## src/rtl/matmul_seq_ctrl.sv

```systemverilog
// Job sequencer for the 4x4 systolic matmul array: latches A/B, clears the array,
// streams skewed operand lanes, and gathers the result columns into D.
module matmul_seq_ctrl #(
    parameter int unsigned DW = 32,
    parameter int unsigned N  = 4
) (
    input  logic              clk,
    input  logic              rst,
    input  logic [N*N*DW-1:0] a_flat,
    input  logic [N*N*DW-1:0] b_flat,
    input  logic              job_valid,
    output logic              job_ready,
    output logic [N*N*DW-1:0] d_flat,
    output logic              d_valid,
    input  logic              d_ready,
    output logic              busy,
    output logic              err,
    output logic              mm_rst,
    output logic              mm_input_start,
    output logic [N*DW-1:0]   mm_inA_flat,
    output logic [N*DW-1:0]   mm_inB_flat,
    output logic [3:0]        mm_counter,
    input  logic [N*DW-1:0]   mm_outD_flat,
    input  logic              mm_output_rdy
);

    localparam int unsigned MW = N * N * DW;
    localparam int unsigned LW = N * DW;
    localparam int unsigned IW = $clog2(N);

    typedef enum logic [2:0] {
        S_IDLE  = 3'd0,
        S_CLEAR = 3'd1,
        S_FEED  = 3'd2,
        S_DRAIN = 3'd3,
        S_DONE  = 3'd4
    } state_t;

    state_t          r_state;
    state_t          w_state_nxt;
    logic [3:0]      r_cyc;
    logic [3:0]      w_cyc_nxt;
    logic [DW-1:0]   r_a [N][N];
    logic [DW-1:0]   r_b [N][N];
    logic [DW-1:0]   r_d [N][N];
    logic [LW-1:0]   w_ina_nxt;
    logic [LW-1:0]   w_inb_nxt;
    logic [3:0]      w_cnt_nxt;
    logic            w_accept;
    logic            w_release;
    logic            w_capture;
    logic [IW-1:0]   w_col;
    int              w_idx;

    assign job_ready = (r_state == S_IDLE);
    assign busy      = (r_state == S_CLEAR) || (r_state == S_FEED) || (r_state == S_DRAIN);
    assign w_accept  = job_valid & job_ready;
    assign w_release = d_valid & d_ready;
    assign w_capture = (r_state == S_DRAIN) && (r_cyc >= 4'd9);
    assign w_col     = IW'(r_cyc - 4'd9);

    // Next state and job cycle index (r_cyc holds n of the current Cn)
    always_comb begin
        w_state_nxt = r_state;
        w_cyc_nxt   = r_cyc;
        case (r_state)
            S_IDLE: begin
                if (w_accept) begin
                    w_state_nxt = S_CLEAR;
                    w_cyc_nxt   = 4'd0;
                end
            end
            S_CLEAR: begin
                w_state_nxt = S_FEED;
                w_cyc_nxt   = r_cyc + 4'd1;
            end
            S_FEED: begin
                w_cyc_nxt = r_cyc + 4'd1;
                if (r_cyc == 4'd7) w_state_nxt = S_DRAIN;
            end
            S_DRAIN: begin
                w_cyc_nxt = r_cyc + 4'd1;
                if (r_cyc == 4'd12) begin
                    w_state_nxt = S_DONE;
                    w_cyc_nxt   = 4'd0;
                end
            end
            S_DONE: begin
                if (w_release) w_state_nxt = S_IDLE;
            end
            default: w_state_nxt = S_IDLE;
        endcase
    end

    // Lane and counter values for the upcoming cycle; out-of-range skew indices stay zero
    always_comb begin
        w_ina_nxt = '0;
        w_inb_nxt = '0;
        w_cnt_nxt = '0;
        w_idx     = 0;
        if (w_state_nxt == S_FEED) begin
            for (int k = 0; k < int'(N); k++) begin
                w_idx = int'(w_cyc_nxt) - 1 - k;
                if (w_idx >= 0 && w_idx < int'(N)) begin
                    w_inb_nxt[LW-1-DW*k -: DW] = r_a[IW'(k)][IW'(w_idx)];
                    w_ina_nxt[LW-1-DW*k -: DW] = r_b[IW'(w_idx)][IW'(k)];
                end
            end
        end
        if ((w_state_nxt == S_CLEAR || w_state_nxt == S_FEED || w_state_nxt == S_DRAIN)
            && w_cyc_nxt >= 4'd2) begin
            w_cnt_nxt = w_cyc_nxt - 4'd2;
        end
    end

    always_ff @(posedge clk or negedge rst) begin
        if (!rst) begin
            r_state        <= S_IDLE;
            r_cyc          <= '0;
            d_valid        <= 1'b0;
            err            <= 1'b0;
            mm_rst         <= 1'b1;
            mm_input_start <= 1'b0;
            mm_inA_flat    <= '0;
            mm_inB_flat    <= '0;
            mm_counter     <= '0;
            for (int i = 0; i < int'(N); i++) begin
                for (int j = 0; j < int'(N); j++) begin
                    r_a[i][j] <= '0;
                    r_b[i][j] <= '0;
                    r_d[i][j] <= '0;
                end
            end
        end else begin
            r_state        <= w_state_nxt;
            r_cyc          <= w_cyc_nxt;
            mm_rst         <= 1'b0;
            mm_input_start <= (w_state_nxt == S_CLEAR);
            mm_inA_flat    <= w_ina_nxt;
            mm_inB_flat    <= w_inb_nxt;
            mm_counter     <= w_cnt_nxt;
            if (w_accept) begin
                err <= 1'b0;
                for (int i = 0; i < int'(N); i++) begin
                    for (int j = 0; j < int'(N); j++) begin
                        r_a[i][j] <= a_flat[MW-1-DW*(N*i+j) -: DW];
                        r_b[i][j] <= b_flat[MW-1-DW*(N*i+j) -: DW];
                    end
                end
            end
            // Column capture happens regardless of output_rdy; a missing rdy only flags err
            if (w_capture) begin
                if (!mm_output_rdy) err <= 1'b1;
                for (int r = 0; r < int'(N); r++) begin
                    r_d[r][w_col] <= mm_outD_flat[LW-1-DW*r -: DW];
                end
            end
            if (r_state == S_DRAIN && r_cyc == 4'd12) begin
                d_valid <= 1'b1;
            end else if (w_release) begin
                d_valid <= 1'b0;
            end
        end
    end

    always_comb begin
        d_flat = '0;
        for (int i = 0; i < int'(N); i++) begin
            for (int j = 0; j < int'(N); j++) begin
                d_flat[MW-1-DW*(N*i+j) -: DW] = r_d[i][j];
            end
        end
    end

endmodule

```

## config.mk

```make
export PLATFORM = asap7
export DESIGN_NAME = matmul_seq_ctrl
export DESIGN_NICKNAME = d
export VERILOG_FILES = /design/src/rtl/matmul_seq_ctrl.sv
export SDC_FILE = /design/constraint.sdc
export NUM_CORES = 1
export LEC_CHECK = 0
export BUFFER_PORTS_ARGS = -buffer_cell BUFx4_ASAP7_75t_R
export CAP_MARGIN = 20
export CORE_AREA = 2 2 63.3 63.5
export CORNER = TC
export DETAILED_ROUTE_END_ITERATION = 10
export DIE_AREA = 0 0 65.3 65.5
export MAX_ROUTING_LAYER = M5
export PLACE_DENSITY = 0.43
export RECOVER_POWER = 100
export SYNTH_ARGS = -nofsm -noshare
export SYNTH_HDL_FRONTEND = slang
export SYNTH_SLANG_ARGS = --single-unit
```

## constraint.sdc

```tcl
# times in ps, capacitances in fF
create_clock -name clk -period 470 [get_ports clk]
set_input_delay 23.5 -clock clk [delete_from_list [all_inputs] [get_ports clk]]
set_output_delay 23.5 -clock clk [all_outputs]
set_load 5 [all_outputs]
```

==> PnR_summary.wiki, run 1 <==
{| class="wikitable"
! Metric !! Value
|-
| Total placed instance area || 961 um2
|-
| Final total negative setup slack || 0 ps
|-
| Number of distinct library cells after synthesis || 35
|-
| Vias || 72.4k
|-
| Port bufs || 1294
|-
| Leakage || 940 nW
|-
| Area growth, synth to finish || 59.1%
|-
| Half-perimeter wire length of the detailed placement result || between 20000 and 25000 um
|-
| Worst setup slack after placement || between 20 and 30 ps
|-
| Share of the clock period used by the worst path after layout || 97.0%
|-
| Hold Path Class || input port to flop
|-
| Post-route design area || between 0.001 and 0.0015 mm2
|-
| Synth Instances || 5235
|-
| Mapped cell area || 771 um2
|-
| Worst supply voltage drop on vdd || around 6.6 mV
|-
| Share of synthesized registers carrying an async set or reset || 100%
|-
| Number of register bits inferred by synthesis || 1167
|-
| Synth Flop Type || DFFASRHQNx1
|-
| Unrepaired setup endpoints after global routing || no
|-
| Smallest setup slack after layout || about 14 ps
|-
| Total placed cells including tap cells || 8179
|-
| Num Clock Sinks || about 1.2k
|-
| Pin count of the biggest net entering global routing || 145
|-
| Number of setup violations in the final report || 0
|-
| Fin. Hold Viols || 0
|-
| Transition time of the tightest slew-check pin || between 400 and 500 ps
|-
| Initial DRC count || 1595
|-
| Power per cell area || 15100 mW/mm2
|-
| Fin. max-slew vios || 220
|-
| Post-route core utilization || 32.7%
|-
| Final routed wirelength across all metal layers || 33900 um
|-
| Die Area || about 0.0043 mm2
|-
| Minimum period implied by the final worst setup slack || 456 ps
|-
| Master of the slowest instance on the critical path || DFFASRHQNx1
|-
| Mean number of vias per cell || 6.33
|-
| Count of pins on the block boundary || 1935
|-
| CTS tree || done
|-
| Number of global-route vias before repair || 57.3k
|-
| Count of yosys warnings during synthesis || 1
|-
| # H-tree levels || 3
|-
| Failing checks || slew limit
|-
| Congestion Overflow GR || 0
|-
| Starting utilization of the core area || 20.5%
|-
| Number of buffers added by the clock tree synthesis step || 79
|-
| Share of layout cells above drive strength 1 || 51.1%
|-
| Final Skew || 17.3 ps
|-
| Most common library cells after synthesis || DFFASRHQNx1 (1167), AO21x1 (1022), INVx1 (786)
|-
| Kind of end point of the critical path || flop
|-
| Mean instance size in the synthesized netlist || 0.147 um2
|-
| Die height || 65.5 um
|-
| Main area contributors after synthesis || DFFASRHQNx1 (57%), AO21x1 (12%), NOR2x1 (7.3%)
|-
| Top cell type by total area after synthesis || DFFASRHQNx1
|-
| Number of iterations in the first detailed-routing pass || 6
|-
| Non-filler cells in the finished layout || approximately 11k
|-
| Largest driver fanout on the critical path || 67
|-
| Root Buffer || BUFx16f
|-
| WL per Instance || 2.97 um
|-
| Worst max-slew margin expressed relative to the limit || -47.8%
|-
| Gp weighted congestion || roughly 0.67
|-
| Share of the synthesized area in the top cell type || between 50% and 60%
|-
| DRC || 0
|-
| Buffer levels on the longest clock path || 4
|-
| Req. time, crit path || 562 ps
|-
| Total Nets Final || ~12k
|-
| Worst EP arrival || around 550 ps
|-
| Sequential fraction of the synthesis area || 57.4%
|-
| Clock transition time at the flip-flop clock pins of the worst setup and hold paths || 17 ps
|-
| Clock latency reported for the late side of the worst-skew pair || approximately 120 ps
|-
| Total core area || 0.00375 mm2
|-
| # rows || 227
|-
| Worst setup SP type || flop
|-
| Slowest cell delay on critical path || 80 ps
|-
| Outcome || finished, violations left
|-
| Overall global routing resource usage || between 10% and 20%
|-
| Max-cap check violation count || 0
|-
| Die boundary width || 65.3 um
|-
| Cell-by-cell listing of the critical path || OR5x1 -> AOI22x1 -> BUFx2 -> BUFx2 -> BUFx6f -> OA211x2 -> OA211x2
|-
| Number of inserted diodes || 0
|-
| Remaining antenna violation count after routing || 0
|-
| Wire length of the first global-routing pass || 43500 um
|-
| Achievable frequency || 2190 MHz
|-
| Worst Path Class, Setup || flop to flop
|-
| Most frequently used cell type in the post-synthesis netlist || DFFASRHQNx1
|}
==> flip-flops by register name (all words and copies together) (netlist names) <==
register	cells
d_valid	1
mm_input_start	1
mm_counter	4
err	1
mm_inA_flat	64
mm_inB_flat	64
r_state	3
mm_rst	1
r_b	256
r_a	256
d_flat	512
r_cyc	4
==> kinds of logic (layout without fill, tap and decap cells) <==
| group | Yosys count | count (layout) | synth area share, % |
|---|---|---|---|
| compound gates | 1359 | 1359 | 16.9 |
| simple gates | 1446 | 1446 | 16.5 |
| other cells | 2 | 1296 | 0.0113 |
| flops | 1167 | 1167 | 57.4 |
| buf+inv | 1259 | 5484 | 9.14 |
| xor+xnor | 2 | 2 | 0.0416 |
==> critical path: cells and delay by family (launching register included) <==
family,cells,cell delay [ps]
flops,1,80
compound gates,3,114
simple gates,1,65
buf+inv,3,95
==> power breakdown <==
group	internal, W	switching, W
Clock	0.00190	0.00118
Combinational	0.00484	0.00513
Sequential	0.00466	0.000761
==> cell type report <==
class | count | area (um2)
clock buffer | 115 | 39.6
timing repair buffer | 4555 | 373
tie | 1296 | 56.7
multi-input combinational | 2807 | 258
clock inverter | 25 | 2.67
fill | 17506 | 2530
inverter | 788 | 34.6
sequential | 1167 | 442
timing repair inverter | 1 | 0.0875
tap | 683 | 19.9
==> what timing repair did <==
action                                   CTS  global route
endpoints found under the setup margin     0            72
hold buffers                            1665          1446
setup buffers                              0             4
endpoints found under the hold margin   1449          1030
==> through the flow <==
| stage | power (W) | hold WS (ps) |
|---|---|---|
| 2_1_floorplan | 0.0116 | -3.17 |
| 3_3_place_gp | 0.0142 | 39.3 |
| 3_5_place_dp | 0.0142 | 38.7 |
| 4_1_cts | 0.0182 | -82.9 |
| 5_1_grt | 0.0192 | -2.28 |
| 6_report | 0.0185 | 5.97 |
==> routing by layer <==
metal	part of all wire, %	global-route usage, %	wire length, um
M6	0	-	0
M4	14	5.65	4900
M3	44	15.5	14800
M5	3.2	1.80	1100
M7	0	-	0
M2	39	20.2	13100
==> worst paths after layout <==
| path | depth (start not counted) | to | slack (ps) | from |
|---|---|---|---|---|
| max in group asynchronous | 8 | r_a[287] | 66 | rst |
| hold / removal | 5 | d_flat[158] | 6 | mm_outD_flat[62] |
| min in group asynchronous | 6 | mm_inB_flat[87] | 62 | rst |
| setup reg to reg | 7 | mm_inB_flat[121] | 14 | r_state[0] |
| setup / recovery | 7 | mm_inB_flat[121] | 14 | r_state[0] |
| hold reg to reg | 2 | mm_inA_flat[88] | 69 | r_b[472] |
==> layout by cell type, fill, tap and decap left out, types with 10 or more instances in the layout <==
cell	netlist	layout
BUFx2	450	3237
BUFx4	0	1258
DFFASRHQNx1	1167	1167
TIEHIx1	1	1167
AO21x1	1022	1021
INVx1	786	786
NOR2x1	642	642
AND2x2	579	578
OA211x2	193	193
NAND2x1	133	132
TIELOx1	1	129
BUFx24	0	73
OR3x1	68	68
AO221x1	65	65
AOI21x1	64	64
BUFx3	9	40
BUFx10	0	23
BUFx6f	4	18
BUFx8	0	11
BUFx16f	0	10
(Power assumes the default switching activity.)
==> run 2: changes to the inputs <==
--- a/config.mk
+++ b/config.mk
@@ -5,12 +5,13 @@
 export SDC_FILE = /design/constraint.sdc
 export NUM_CORES = 1
 export LEC_CHECK = 0
+export ABC_AREA = 1
 export BUFFER_PORTS_ARGS = -buffer_cell BUFx4_ASAP7_75t_R
 export CAP_MARGIN = 20
-export CORE_AREA = 2 2 63.3 63.5
+export CORE_AREA = 2 2 63.9 64.1
 export CORNER = TC
 export DETAILED_ROUTE_END_ITERATION = 10
-export DIE_AREA = 0 0 65.3 65.5
+export DIE_AREA = 0 0 65.9 66.1
 export MAX_ROUTING_LAYER = M5
 export PLACE_DENSITY = 0.43
 export RECOVER_POWER = 100
==> PnR_summary.wiki, run 2 <==
{| class="wikitable"
! Metric !! Value
|-
| Final Skew || approximately 14 ps
|-
| Worst setup slack after placement || 50.4 ps
|-
| Top cell type by total area after synthesis || DFFASRHQNx1
|-
| Max-cap check violation count || 2
|-
| Number of setup violations in the final report || 14
|-
| Worst setup SP type || flop
|-
| Pin count of the biggest net entering global routing || ~150
|-
| Worst supply voltage drop on vdd || 6.86 mV
|-
| Count of yosys warnings during synthesis || 1
|-
| Max FFs per register || between 500 and 600
|-
| Post-CTS Setup Inserts || 0
|-
| Fin. Hold Viols || 0
|-
| Req. time, crit path || about 560 ps
|-
| Kind of end point of the critical path || flop
|-
| Vias || 73.3k
|-
| Smallest setup slack after layout || -9.30 ps
|-
| Worst EP arrival || 574 ps
|-
| # rows || 229
|-
| DRC || 0
|-
| Clock transition time at the flip-flop clock pins of the worst setup and hold paths || between 15 and 20 ps
|-
| Fin. max-slew vios || 475
|-
| Num Clock Sinks || approximately 1.2k
|-
| Root Buffer || BUFx16f
|-
| Leakage || 876 nW
|-
| Final routed wirelength across all metal layers || 33800 um
|-
| Depth of the worst register-to-register path || 7
|-
| Worst setup path end || r_a[462]
|-
| Worst Path Class, Setup || flop to flop
|-
| Achievable frequency || 2090 MHz
|-
| # H-tree levels || 3
|-
| CTS tree || done
|-
| Die height || 66.1 um
|-
| Total core area || 0.00382 mm2
|-
| Reg-to-reg endpoint || r_a[462]
|-
| Most frequent standard cell in the layout excluding fill and tap cells || BUFx2
|-
| Sequential Area || 442 um2
|-
| Share of synthesized registers carrying an async set or reset || 100%
|-
| Worst setup startpoint || r_state[2]
|-
| Mean instance size in the synthesized netlist || 0.148 um2
|-
| WL per Instance || around 3 um
|-
| Total Nets Final || 12.0k
|-
| Overall global routing resource usage || 11.1%
|-
| Die Area || roughly 0.0044 mm2
|-
| Initial DRC count || around 1.6k
|-
| Worst hold margin || 3.91 ps
|-
| Count of filler cells inserted in the layout || around 18k
|-
| Minimum period implied by the final worst setup slack || 479 ps
|-
| Number of iterations in the first detailed-routing pass || 6
|-
| Reg-to-Reg Start || r_state[2]
|-
| Share of layout cells above drive strength 1 || 43.6%
|-
| Synth Flop Type || DFFASRHQNx1
|-
| Most common library cells after synthesis || DFFASRHQNx1 (1167), NOR2x1 (1165), AO21x1 (1026)
|-
| Mapped cell area || 787 um2
|-
| Sequential fraction of the synthesis area || between 50% and 60%
|-
| Congestion Overflow GR || 0
|-
| Most frequent cells in the layout || BUFx2 (3261), BUFx4 (1257), DFFASRHQNx1 (1167), TIEHIx1 (1167), NOR2x1 (1164)
|-
| Share of the synthesized area in the top cell type || 56.2%
|-
| Launch instance of the worst min-delay path || mm_outD_flat[82]
|-
| Wire length of the first global-routing pass || 43400 um
|-
| Failing checks || capacitance limit, slew limit, setup timing
|-
| Number of buffers added by the clock tree synthesis step || 80
|-
| Number of distinct library cells after synthesis || 30
|-
| Die boundary width || 65.9 um
|-
| Number of inserted diodes || 0
|-
| Synth Instances || 5316
|-
| Share of the clock period used by the worst path after layout || 102%
|-
| Worst max-slew margin expressed relative to the limit || -53.2%
|-
| Multi-input gate area in the final layout || 271 um2
|-
| Remaining antenna violation count after routing || 0
|-
| Final total negative setup slack || -58.5 ps
|-
| Largest driver fanout on the critical path || roughly 110
|-
| Hold Path Class || input port to flop
|-
| Area growth, synth to finish || 57.9%
|-
| Unrepaired setup endpoints after global routing || no
|-
| Worst Hold Path Cells || 5
|-
| Half-perimeter wire length of the detailed placement result || between 20000 and 25000 um
|-
| Power per cell area || 16000 mW/mm2
|-
| Mean number of vias per cell || 6.34
|-
| Transition time of the tightest slew-check pin || about 490 ps
|-
| Worst reg-to-reg setup slack || -9 ps
|-
| Count of pins on the block boundary || 1935
|-
| Number of global-route vias before repair || a little under 60k
|-
| Starting utilization of the core area || 20.6%
|-
| Buffer levels on the longest clock path || 4
|-
| Gp weighted congestion || 0.653
|-
| Port bufs || 1294
|-
| Clock latency reported for the late side of the worst-skew pair || approximately 120 ps
|-
| Most frequently used cell type in the post-synthesis netlist || DFFASRHQNx1
|-
| Number of register bits inferred by synthesis || roughly 1.2k
|-
| Outcome || finished, violations left
|-
| Main area contributors after synthesis || DFFASRHQNx1 (56%), NOR2x1 (13%), AO21x1 (11%)
|}
[run 2: cell types whose count changed in the layout (fill, tap and decap cells not counted), sizes merged, moves of 63 or more]
cell and change:
NOR3 +63, AO221 -65, AND2 -574, NOR2 +525
AOI21 +202, OAI21 +196, NAND2 -124, OR3 -68
AND3 +119, OA211 -193
[run 2: layout make-up]
cell class              count  area share (%)
clock buffers             113            3.21
clock inverters            27           0.259
inverters                 794            2.80
multi-input cells        2881            21.8
flip-flops and latches   1167            35.6
well taps                 689            1.62
tie cells                1296            4.56
repair buffers           4579            30.1
[run 2: per-layer routing]
metal | GRT usage (%) | routed length (um)
M2 | 19.8 | 13000
M3 | 15.2 | 14600
M4 | 5.17 | 4890
M5 | 1.91 | 1320
M6 | - | 0
M7 | - | 0
[run 2: how the worst min path moves through the flow]
stage	slack, ps	to
global placement	34	r_b[217]
floorplan	-3	mm_rst
finish	4	d_flat[338]
detailed placement	34	r_b[217]
global route	-0.5	r_b[209]
CTS	-80	d_flat[363]
[run 2: power by group]
group	switching (W)	leakage, nW	internal, W	total, W
Clock	0.00120	67.3	0.00192	0.00312
Sequential	0.00103	200	0.00490	0.00592
Combinational	0.00611	609	0.00473	0.0108
[run 2: cells by family (layout without fill, tap and decap cells)]
group	count (synthesis)	count (layout)	share of synthesized area [%]
AO/OA/AOI/OAI	1497	1497	18.4
AND/OR/NAND/NOR	1384	1384	16.1
buffers and inverters	1266	5513	9.28
flip-flops	1167	1167	56.2
other	2	1296	0.0111
[run 2: repair_timing]
action / in CTS / in global routing
setup endpoints to repair: 0 / 13
endpoints found under the hold margin: 1566 / 931
hold buffers: 1680 / 1472
[run 2: critical path, stage by stage, from the launching register on]
cell and delay, ps:
DFFASRHQNx1 96, NAND2x1 40, NOR2x2 19, BUFx6f 27, BUFx6f 74, NOR2x1 32, AO21x1 24, BUFx2 19
[run 2: stage by stage]
stage,instance area [um2],util [%],instances,power [W]
global placement,973,25.5,8253,0.0155
CTS,1140,29.8,10073,0.0196
detailed placement,973,25.5,8253,0.0155
finish,1240,32.5,11546,0.0199
floorplan,843,-,6610,0.0129
global route,1240,32.5,11546,0.0206
